This design was run with a modified .lib file in place of the original IHP SG13G2 PDK's. Gate delays, capacitances and power were changed (see the excerpt below), so these are not the results of the original IHP SG13G2. The PDK's .lef, .gds and wire RC files are unchanged.

==> src/rtl/design_variables.sv <==
// Shared widths, frame sizing helper and FSM state type for the max-result transmitter.
package design_variables;

  localparam int SCORE_WIDTH    = 10;
  localparam int ROW_BITS_WIDTH = 5;
  localparam int COL_BITS_WIDTH = 5;
  localparam int RESULT_WIDTH   = SCORE_WIDTH + ROW_BITS_WIDTH + COL_BITS_WIDTH;
  localparam int DEF_OUT_WIDTH  = 8;

  // Number of output words needed to carry RESULT_WIDTH bits at a given word width.
  function automatic int result_words(input int out_w);
    return (RESULT_WIDTH + out_w - 1) / out_w;
  endfunction

  localparam int RESULT_WORDS = result_words(DEF_OUT_WIDTH);

  typedef enum logic [1:0] {
    IDLE = 2'd0,
    SEND = 2'd1,
    DONE = 2'd2
  } tx_state_e;

endpackage

==> src/rtl/max_result_tx.sv <==
// Serialises {max_score, max_row, max_col} into OUT_WIDTH words, LSB word first.
// Optional MAX_TX_CHECKSUM_EN appends an XOR-of-data-words checksum as the final word.
module max_result_tx
  import design_variables::*;
#(
  parameter int OUT_WIDTH = 8
) (
  input  logic                      clk,
  input  logic                      rst_n,
  input  logic                      start_tx,
  input  logic [SCORE_WIDTH-1:0]    max_score,
  input  logic [ROW_BITS_WIDTH-1:0] max_row,
  input  logic [COL_BITS_WIDTH-1:0] max_col,
  output logic [OUT_WIDTH-1:0]      tx_data,
  output logic                      tx_valid,
  input  logic                      tx_ready,
  output logic                      tx_last,
  output logic                      busy,
  output logic                      tx_done
);

  localparam int NWORDS = result_words(OUT_WIDTH);
  localparam int PAD_W  = NWORDS * OUT_WIDTH;
  localparam int CNT_W  = $clog2(NWORDS + 1);
`ifdef MAX_TX_CHECKSUM_EN
  localparam int LAST_IDX = NWORDS;
`else
  localparam int LAST_IDX = NWORDS - 1;
`endif

  tx_state_e            state_q, state_d;
  logic [PAD_W-1:0]     frame_q, frame_d;
  logic [CNT_W-1:0]     cnt_q, cnt_d;
  logic [OUT_WIDTH-1:0] word;
  logic                 at_last;

  always_comb begin
    word = '0;
    for (int k = 0; k < NWORDS; k++)
      if (cnt_q == CNT_W'(k)) word = frame_q[k*OUT_WIDTH +: OUT_WIDTH];
`ifdef MAX_TX_CHECKSUM_EN
    begin
      logic [OUT_WIDTH-1:0] csum;
      csum = '0;
      for (int k = 0; k < NWORDS; k++) csum = csum ^ frame_q[k*OUT_WIDTH +: OUT_WIDTH];
      if (cnt_q == CNT_W'(NWORDS)) word = csum;
    end
`endif
  end

  assign at_last  = (cnt_q == CNT_W'(LAST_IDX));
  assign tx_valid = (state_q == SEND);
  assign tx_data  = tx_valid ? word : '0;
  assign tx_last  = tx_valid && at_last;
  assign busy     = (state_q != IDLE);
  assign tx_done  = (state_q == DONE);

  always_comb begin
    state_d = state_q;
    frame_d = frame_q;
    cnt_d   = cnt_q;
    unique case (state_q)
      IDLE: if (start_tx) begin
        frame_d = PAD_W'({max_score, max_row, max_col});
        cnt_d   = '0;
        state_d = SEND;
      end
      SEND: if (tx_ready) begin
        cnt_d = cnt_q + CNT_W'(1);
        if (at_last) state_d = DONE;
      end
      // start_tx is deliberately not looked at here: a pulse in DONE is dropped.
      DONE:    state_d = IDLE;
      default: state_d = IDLE;
    endcase
  end

  always_ff @(posedge clk or negedge rst_n) begin
    if (!rst_n) begin
      state_q <= IDLE;
      frame_q <= '0;
      cnt_q   <= '0;
    end else begin
      state_q <= state_d;
      frame_q <= frame_d;
      cnt_q   <= cnt_d;
    end
  end

endmodule

==> config.mk <==
export PLATFORM = ihp-sg13g2
export DESIGN_NAME = max_result_tx
export DESIGN_NICKNAME = d
export VERILOG_FILES = /design/src/rtl/design_variables.sv /design/src/rtl/max_result_tx.sv
export SDC_FILE = /design/constraint.sdc
export NUM_CORES = 1
export LEC_CHECK = 0
export BUFFER_PORTS_ARGS = -buffer_cell sg13g2_buf_4
export CORE_AREA = 25 25 92 111
export CTS_BUF_LIST = sg13g2_buf_16
export CTS_CLUSTER_DIAMETER = 150
export DETAILED_ROUTE_END_ITERATION = 6
export DIE_AREA = 0 0 117 136
export LIB_FILES = /design/modified/sg13g2_stdcell_typ_1p20V_25C.lib
export SYNTH_ARGS = -nofsm -noshare
export SYNTH_HDL_FRONTEND = slang
export SYNTH_SLANG_ARGS = --single-unit
==> constraint.sdc <==
create_clock -name clk -period 1.29 [get_ports clk]
set_input_delay 0.258 -clock clk [delete_from_list [all_inputs] [get_ports clk]]
set_output_delay 0.258 -clock clk [all_outputs]
set_load 0.02 [all_outputs]
==> ihp-sg13g2_excerpts/config.mk <==
# Excerpt of ihp-sg13g2/config.mk
# The design's config.mk overrides what is set with ?=.
export DONT_USE_CELLS += \
sg13g2_lgcp_1 \
sg13g2_sighold \
sg13g2_slgcp_1 \
sg13g2_dfrbp_2
export MIN_ROUTING_LAYER    ?= Metal2
export MAX_ROUTING_LAYER    ?= Metal5
==> ihp-sg13g2_excerpts/tech.lef <==
# Excerpt of ihp-sg13g2/lef/sg13g2_tech.lef
LAYER Metal1
  TYPE ROUTING ;
  DIRECTION HORIZONTAL ;
  PITCH 0.42 ;
  WIDTH 0.16 ;
END Metal1
LAYER Metal2
  TYPE ROUTING ;
  DIRECTION VERTICAL ;
  PITCH 0.48 ;
  WIDTH 0.20 ;
END Metal2
LAYER Metal3
  TYPE ROUTING ;
  DIRECTION HORIZONTAL ;
  PITCH 0.42 ;
  WIDTH 0.20 ;
END Metal3
LAYER Metal4
  TYPE ROUTING ;
  DIRECTION VERTICAL ;
  PITCH 0.48 ;
  WIDTH 0.20 ;
END Metal4
LAYER Metal5
  TYPE ROUTING ;
  DIRECTION HORIZONTAL ;
  PITCH 0.42 ;
  WIDTH 0.20 ;
END Metal5
# Excerpt of ihp-sg13g2/lef/sg13g2_stdcell.lef
SITE CoreSite
  CLASS CORE ;
  SIZE 0.48 BY 3.78 ;
END CoreSite
==> ihp-sg13g2_excerpts/setRC.tcl <==
# Excerpt of ihp-sg13g2/setRC.tcl
# Resistance in kohm and capacitance in pF, per um of wire. Final timing uses extracted values instead.
set_layer_rc -layer Metal2 -resistance 2.53519E-03 -capacitance 1.69121E-04
set_layer_rc -layer Metal3 -resistance 1.54329E-03 -capacitance 1.82832E-04
set_layer_rc -layer Metal4 -resistance 6.31424E-04 -capacitance 1.66454E-04
set_layer_rc -layer Metal5 -resistance 6.84051E-04 -capacitance 8.57431E-05
set_wire_rc -signal -resistance 2.07259E-03 -capacitance 1.73072E-04
set_wire_rc -clock -resistance 2.48603E-03 -capacitance 1.44812E-04
==> ihp-sg13g2_excerpts/modified/cells.lib <==
/* modified .lib: these are not the original PDK's values */
/* Excerpt of the modified library that the flow read. Cells: for some kinds of gate, the type with
   the most instances after synthesis. It also covers part of the worst setup path after layout.
   Delay tables are given for some arcs of that path, cut to the rows and columns near its slews and
   loads. Of an arc's conditions, only those that set its delay on the path are kept. The other
   tables are samples, cut to their first index points. Other cells, attributes and tables are
   omitted. */
/* /design/modified/sg13g2_stdcell_typ_1p20V_25C.lib (modified) */
library (sg13g2_stdcell_typ_1p20V_25C) {
  delay_model : table_lookup;
  capacitive_load_unit (1,pf);
  leakage_power_unit : "1pW";
  time_unit : "1ns";
  voltage_unit : "1V";
  input_threshold_pct_fall : 50;
  input_threshold_pct_rise : 50;
  nom_voltage : 1.2;
  output_threshold_pct_fall : 50;
  output_threshold_pct_rise : 50;
  slew_lower_threshold_pct_fall : 20;
  slew_lower_threshold_pct_rise : 20;
  slew_upper_threshold_pct_fall : 80;
  slew_upper_threshold_pct_rise : 80;
  power_lut_template (POWER_7x7ds1) {
    variable_1 : input_transition_time;
    variable_2 : total_output_net_capacitance;
  }
  lu_table_template (TIMING_DELAY_7x7ds1) {
    variable_1 : input_net_transition;
    variable_2 : total_output_net_capacitance;
  }
  power_lut_template (passive_POWER_7x1ds1) {
    variable_1 : input_transition_time;
  }
  cell (sg13g2_a22oi_1) {
    area : 10.8486;
    cell_leakage_power : 91.6509;
    pin (Y) {
      direction : "output";
      function : "!((A1*A2)+(B1*B2))";
      timing () {
        related_pin : "A2";
        timing_sense : negative_unate;
        timing_type : combinational;
        when : "(A1 * B1)";
        cell_fall (TIMING_DELAY_7x7ds1) {
          index_1 ("0.0966, 0.174");
          index_2 ("0.001, 0.0234, 0.039");
          values ( \
            "0.0738568, 0.169843, 0.230573", \
            "0.0931626, 0.200543, 0.263494" \
          );
        }
      }
      internal_power () {
        related_pin : "B2";
        rise_power (POWER_7x7ds1) {
          index_1 ("0.0186, 0.0966, 0.174");
          index_2 ("0.001, 0.0234, 0.039");
          values ( \
            "0.00239442, 0.00262052, 0.00260961", \
            "0.0021494, 0.0024113, 0.0024672", \
            "0.00219789, 0.00239334, 0.00238544" \
          );
        }
      }
    }
    pin (A1) {
      direction : "input";
      capacitance : 0.00344501;
    }
    pin (A2) {
      direction : "input";
      capacitance : 0.00343622;
    }
    pin (B1) {
      direction : "input";
      capacitance : 0.00337204;
    }
    pin (B2) {
      direction : "input";
      capacitance : 0.00334708;
    }
  }
  cell (sg13g2_and2_1) {
    area : 9.072;
    cell_leakage_power : 103.208;
    pin (X) {
      direction : "output";
      function : "(A*B)";
      timing () {
        related_pin : "A";
        timing_sense : positive_unate;
        timing_type : combinational;
        cell_rise (TIMING_DELAY_7x7ds1) {
          index_1 ("0.0186, 0.0966");
          index_2 ("0.001, 0.0234");
          values ( \
            "0.0649715, 0.13238", \
            "0.0965175, 0.16488" \
          );
        }
      }
    }
    pin (A) {
      direction : "input";
      capacitance : 0.0020849;
    }
    pin (B) {
      direction : "input";
      capacitance : 0.00207962;
    }
  }
  cell (sg13g2_buf_4) {
    area : 14.5152;
    pin (X) {
      direction : "output";
      function : "A";
      timing () {
        related_pin : "A";
        timing_sense : positive_unate;
        timing_type : combinational;
        cell_rise (TIMING_DELAY_7x7ds1) {
          index_1 ("0.0186, 0.0966");
          index_2 ("0.001, 0.0936");
          values ( \
            "0.0510211, 0.10546", \
            "0.0810446, 0.136335" \
          );
        }
      }
    }
    pin (A) {
      direction : "input";
      capacitance : 0.00314683;
    }
  }
  cell (sg13g2_buf_8) {
    area : 23.5872;
    cell_leakage_power : 761.959;
    pin (X) {
      direction : "output";
      function : "A";
    }
    pin (A) {
      direction : "input";
      capacitance : 0.00728091;
    }
  }
  cell (sg13g2_dfrbpq_1) {
    area : 48.9888;
    cell_leakage_power : 479.885;
    pin (Q) {
      direction : "output";
      function : "IQ";
      timing () {
        related_pin : "CLK";
        timing_sense : non_unate;
        timing_type : rising_edge;
        cell_rise (TIMING_DELAY_7x7ds1) {
          index_1 ("0.0186, 0.0966");
          index_2 ("0.0234, 0.039, 0.0648");
          values ( \
            "0.230418, 0.275467, 0.350212", \
            "0.27009, 0.315259, 0.389632" \
          );
        }
      }
    }
    pin (CLK) {
      direction : "input";
      capacitance : 0.00288047;
      internal_power () {
        rise_power (passive_POWER_7x1ds1) {
          index_1 ("0.0186, 0.0966");
          values ( \
            "0.0101631, 0.00980766" \
          );
        }
      }
    }
    pin (D) {
      direction : "input";
      capacitance : 0.0014764;
    }
    pin (RESET_B) {
      direction : "input";
      capacitance : 0.00529013;
    }
    ff (IQ,IQN) {
      clear : "RESET_B'";
      clocked_on : "CLK";
      next_state : "D";
    }
  }
  cell (sg13g2_inv_1) {
    area : 5.4432;
    cell_leakage_power : 66.7834;
    pin (Y) {
      direction : "output";
      function : "!(A)";
      timing () {
        related_pin : "A";
        timing_sense : negative_unate;
        timing_type : combinational;
        cell_rise (TIMING_DELAY_7x7ds1) {
          index_1 ("0.0186, 0.0966, 0.174");
          index_2 ("0.001, 0.0234");
          values ( \
            "0.0160405, 0.0662196", \
            "0.0310701, 0.0993556", \
            "0.0385783, 0.125603" \
          );
        }
      }
    }
    pin (A) {
      direction : "input";
      capacitance : 0.00306817;
    }
  }
  cell (sg13g2_mux2_1) {
    area : 18.144;
    cell_leakage_power : 157.657;
    pin (X) {
      direction : "output";
      function : "(!S*A0)+(S*A1)";
      timing () {
        related_pin : "A0";
        timing_sense : positive_unate;
        timing_type : combinational;
        cell_rise (TIMING_DELAY_7x7ds1) {
          index_1 ("0.0186, 0.0966");
          index_2 ("0.001, 0.0234, 0.039");
          values ( \
            "0.0489904, 0.092782, 0.120308", \
            "0.0710123, 0.11501, 0.142596" \
          );
        }
      }
      internal_power () {
        related_pin : "S";
        rise_power (POWER_7x7ds1) {
          index_1 ("0.0186, 0.0966, 0.174");
          index_2 ("0.001, 0.0234, 0.039");
          values ( \
            "0.00635374, 0.00662016, 0.00663941", \
            "0.0062898, 0.00654271, 0.00658359", \
            "0.00626796, 0.00647131, 0.00651443" \
          );
        }
      }
    }
    pin (A0) {
      direction : "input";
      capacitance : 0.00275274;
    }
    pin (A1) {
      direction : "input";
      capacitance : 0.00285576;
    }
    pin (S) {
      direction : "input";
      capacitance : 0.00499981;
    }
  }
  cell (sg13g2_nand2b_1) {
    area : 9.072;
    cell_leakage_power : 75.8846;
    pin (Y) {
      direction : "output";
      function : "!(!A_N*B)";
      timing () {
        related_pin : "A_N";
        timing_sense : positive_unate;
        timing_type : combinational;
        cell_rise (TIMING_DELAY_7x7ds1) {
          index_1 ("0.0186, 0.0966, 0.174");
          index_2 ("0.001, 0.0234");
          values ( \
            "0.0343793, 0.0775916", \
            "0.0563911, 0.0999801", \
            "0.0702735, 0.114261" \
          );
        }
      }
    }
    pin (A_N) {
      direction : "input";
      capacitance : 0.00163679;
    }
    pin (B) {
      direction : "input";
      capacitance : 0.00220852;
    }
  }
  cell (sg13g2_nor2_1) {
    area : 7.2576;
    cell_leakage_power : 76.2896;
    pin (Y) {
      direction : "output";
      function : "!(A+B)";
    }
    pin (A) {
      direction : "input";
      capacitance : 0.00246295;
    }
    pin (B) {
      direction : "input";
      capacitance : 0.00236444;
    }
  }
  cell (sg13g2_nor2_2) {
    area : 10.8864;
    pin (Y) {
      direction : "output";
      function : "!(A+B)";
      timing () {
        related_pin : "B";
        timing_sense : negative_unate;
        timing_type : combinational;
        cell_rise (TIMING_DELAY_7x7ds1) {
          index_1 ("0.0186, 0.0966, 0.174");
          index_2 ("0.001, 0.0234");
          values ( \
            "0.034167, 0.109249", \
            "0.0567434, 0.146566", \
            "0.0683606, 0.177774" \
          );
        }
      }
    }
    pin (A) {
      direction : "input";
      capacitance : 0.00470069;
    }
    pin (B) {
      direction : "input";
      capacitance : 0.0045395;
    }
  }
  cell (sg13g2_nor2b_2) {
    area : 12.7008;
    pin (Y) {
      direction : "output";
      function : "!(A+!B_N)";
      timing () {
        related_pin : "B_N";
        timing_sense : positive_unate;
        timing_type : combinational;
        cell_rise (TIMING_DELAY_7x7ds1) {
          index_1 ("0.0966, 0.174");
          index_2 ("0.001, 0.0468, 0.078");
          values ( \
            "0.128242, 0.27734, 0.376431", \
            "0.156013, 0.305983, 0.405035" \
          );
        }
      }
    }
    pin (A) {
      direction : "input";
      capacitance : 0.00459404;
    }
    pin (B_N) {
      direction : "input";
      capacitance : 0.00217118;
    }
  }
  cell (sg13g2_o21ai_1) {
    area : 9.072;
    cell_leakage_power : 96.2464;
    pin (Y) {
      direction : "output";
      function : "!((A1+A2)*B1)";
      timing () {
        related_pin : "A1";
        timing_sense : negative_unate;
        timing_type : combinational;
        cell_rise (TIMING_DELAY_7x7ds1) {
          index_1 ("0.0186, 0.0966, 0.174");
          index_2 ("0.001, 0.0234");
          values ( \
            "0.0641678, 0.214682", \
            "0.0915344, 0.245791", \
            "0.109329, 0.272414" \
          );
        }
      }
    }
    pin (A1) {
      direction : "input";
      capacitance : 0.00252866;
    }
    pin (A2) {
      direction : "input";
      capacitance : 0.00250545;
    }
    pin (B1) {
      direction : "input";
      capacitance : 0.00240722;
    }
  }
}
Results with the modified .lib:
# The excerpt's cells in the synthesized netlist
[synth_cell_usage]
columns = ["lib_cell", "n", "total_area_um2"]
rows = [
  ["dfrbpq_1", 24, 1175.7],
  ["mux2_1", 24, 435.5],
  ["nor2_1", 6, 43.5],
  ["a22oi_1", 5, 54.2],
  ["nor2_2", 4, 43.5],
  ["and2_1", 4, 36.3],
  ["nand2b_1", 3, 27.2],
  ["buf_8", 2, 47.2],
  ["buf_4", 2, 29.0],
  ["inv_1", 2, 10.9],
  ["nor2b_2", 1, 12.7],
  ["o21ai_1", 1, 9.1],
  ["other types (10)", 16, 199.6],
  ["total", 94, 2124.5],
]

# Worst setup path after layout, arc by arc
# With extracted wires. A load is pins plus wire; the timer also models wire resistance, so a delay can differ from the table's value at that load.
[layout_path_start]
path_kind = "reg2out"
launch_clock_arrival_ns = 0.0899
[layout_arcs]
columns = ["lib_cell", "arc", "edges", "input_wire_delay_ns", "input_slew_ns", "fanout", "load_cap_pF", "arc_delay_ns", "t_out_ns"]
rows = [
  ["dfrbpq_1", "CLK -> Q", "rise -> rise", 0.0000, 0.0147, 6, 0.0258, 0.2351, 0.3250],
  ["nor2b_2", "B_N -> Y", "rise -> rise", 0.0003, 0.1148, 4, 0.0205, 0.1983, 0.5235],
  ["a22oi_1", "A2 -> Y", "rise -> fall", 0.0002, 0.1137, 1, 0.0053, 0.0970, 0.6207],
  ["nor2_2", "B -> Y", "fall -> rise", 0.0000, 0.0609, 1, 0.0061, 0.0652, 0.6860],
  ["buf_4", "A -> X", "rise -> rise", 0.0001, 0.0541, 1, 0.0233, 0.0777, 0.7638],
]
[layout_capture]
arrival_ns = 0.7642
t_required_ns = 1.0320
setup_slack_ns = 0.2678

Results with the modified .lib:
==> flow_metrics.env <==
export IMPL_ys_top_cells_by_area="dfrbpq_1 (55%), mux2_1 (20%), a22oi_1 (2.6%)"
export IMPL_nets=163
export IMPL_drcViolationCount=0
export IMPL_yosysWarnings=1
export IMPL_overflow=0
export IMPL_synth_area_sq_um=2120
export IMPL_area_growth_pct=31.6
export IMPL_crit_path_end_kind="output port"
export IMPL_synth_seq_cells=24
export IMPL_n_tap_cell=0
export IMPL_min_path_type="flip-flop to flip-flop"
export IMPL_drv_slew=0
export IMPL_postCtsSetupBuffers=0
export IMPL_post_dp_cell_area_sq_um=2570
export IMPL_setup_ws_ns=0.268
export IMPL_routedWlPerCell_um=28.1
export IMPL_outcome="finished, final reports clean"
export IMPL_path_class="flip-flop to output port"
export IMPL_relSlewSlack_pct=93.4
export IMPL_core_sq_um=5510
export IMPL_cts_sinks=24
export IMPL_grt_pass1_wl_um=5770
export IMPL_final_cell_mix="buf_4 (35), mux2_1 (24), dfrbpq_1 (24)"
export IMPL_layout_cells_non_filler=137
export IMPL_syn_num_nets=118
export IMPL_dieArea_sq_um=15900
export IMPL_syn_instance_count=94
export IMPL_ys_seq_area_share_pct=55.3
export IMPL_avgViaCountPerCell=5.74
export IMPL_fmax_mhz=978
export IMPL_max_cap_viol_count=0
export IMPL_ctsResizeCount=0
export IMPL_setup_viol=0
export IMPL_start_kind="flip-flop"
export IMPL_drt_wl_total_um=3860
export IMPL_layout_commonest_cell="buf_4"
export IMPL_hold_buffers=0
export IMPL_io_pins=36
export IMPL_rsz0062_at_grt="no"
export IMPL_post_route_period_util_pct=79.2
export IMPL_drv_fanout=0
export IMPL_critPathArrivalTime_ns=0.76
export IMPL_synthDistinctLibCells=22
export IMPL_clk_path_buf_depth=2
export IMPL_peakVddDrop_mv=53.7
export IMPL_io_buffers=35
export IMPL_initial_core_util_pct=38.6
export IMPL_layout_drive_gt1_share_pct=35.0
export IMPL_worstPathRequired_ns=1.03
export IMPL_numCtsBuffers=5
export IMPL_p_leak_nw=167
export IMPL_drt_initial_drc_count=19
export IMPL_netlist_area_leader_share_pct=55.3
export IMPL_n_antenna_cell=0
export IMPL_rows=22
export IMPL_grt_max_degree=9
export IMPL_finish_utilization_pct=50.8
export IMPL_htreeDepth=2
export IMPL_place_ws_ns=0.373
export IMPL_p_per_area_nw_per_um2=1170
export IMPL_syn_area_per_cell_sq_um=22.6
export IMPL_dp_cells=132
export IMPL_setup_tns_ns=0
export IMPL_die_x_um=117
export IMPL_total_power_mw=3.27
export IMPL_clock_latency_ns=0.09
export IMPL_clk_pin_slew_ns=0.02
export IMPL_die_h_um=136
export IMPL_cts_tree="done"
export IMPL_antenna_found_initial=0
export IMPL_design_area_sq_um=2800
export IMPL_grt_pass1_vias=883
export IMPL_drt_first_pass_iters=4
export IMPL_tightestPinTransition_ns=0.165
export IMPL_yosys_area_top_type="dfrbpq_1"
export IMPL_post_route_min_period_ns=1.02
export IMPL_fin_worst_skew_ns=0.000770
export IMPL_hold_slack_ns=0.279
export IMPL_gp_congestion=0.530
export IMPL_cp_max_fo=6
export IMPL_hpwl_um=3250
export IMPL_final_hold_viol_count=0
export IMPL_final_antenna_net_count=0
export IMPL_grtUsageTotal_pct=3.42
export IMPL_clock_tree_root_cell="buf_16"
export IMPL_dr_total_vias=787
## critical path: stages, from the launching register on
cell,delay [ns]
dfrbpq_1,0.24
nor2b_2,0.20
a22oi_1,0.10
nor2_2,0.07
buf_4,0.08
## layout make-up
cell class / count / area [sq um]
clock buffers: 5 / 227
fillers: 308 / 2710
inverters: 4 / 36.3
multi-input cells: 61 / 791
flip-flops and latches: 24 / 1180
repair buffers: 43 / 566
## cells in the mapped netlist
cell type,n
inv_8,1
nor2b_1,1
a22oi_1,5
nand2_1,1
nand3b_1,1
nor2_1,6
nor2_2,4
nand2b_1,3
dfrbpq_1,24
nand2_2,1
o21ai_1,1
buf_16,1
and2_1,4
mux2_1,24
buf_4,2
buf_8,2
nor2b_2,1
inv_1,2
a21oi_1,5
inv_2,1
a21o_1,2
nor3_1,2
## registers in the layout, indices dropped and copies added (netlist names)
name / cells
state_q: 2
frame_q: 20
cnt_q: 2
## path summary, 6_finish.rpt
| check | endpoint | slack, ns | cells past startpoint | start |
|---|---|---|---|---|
| max | tx_data[2] | 0.27 | 4 | cnt_q[0] |
| min | frame_q[3] | 0.28 | 1 | frame_q[3] |
| max reg2reg | cnt_q[0] | 0.53 | 4 | state_q[0] |
| min reg2reg | frame_q[3] | 0.28 | 1 | frame_q[3] |
| max in group asynchronous | frame_q[13] | 0.74 | 2 | rst_n |
| min in group asynchronous | cnt_q[1] | 0.34 | 1 | rst_n |
## per-layer routing
| layer | GRT usage, % | routed length [um] | share of wire, % | vias up |
|---|---|---|---|---|
| Metal5 | 0 | 0 | 0 | - |
| Metal2 | 9.68 | 2320 | 60 | 348 |
| Metal4 | 0 | 33 | 0.86 | 0 |
| Metal1 | - | - | - | 430 |
| Metal3 | 4.70 | 1500 | 39 | 9 |
## report_power, final
group / switching, mW / internal, mW
clock network: 0.197 / 0.519
registers: 0.132 / 1.39
logic: 0.508 / 0.524
## logic make-up after synthesis
group,after synthesis,synth area share [%]
buffers and inverters,9,7.43
DFF,24,55.3
and+or+nand+nor,24,10.4
AOI/OAI and AO/OA,13,6.31
muxes,24,20.5
No activity file was read; power rests on OpenSTA's default activity.
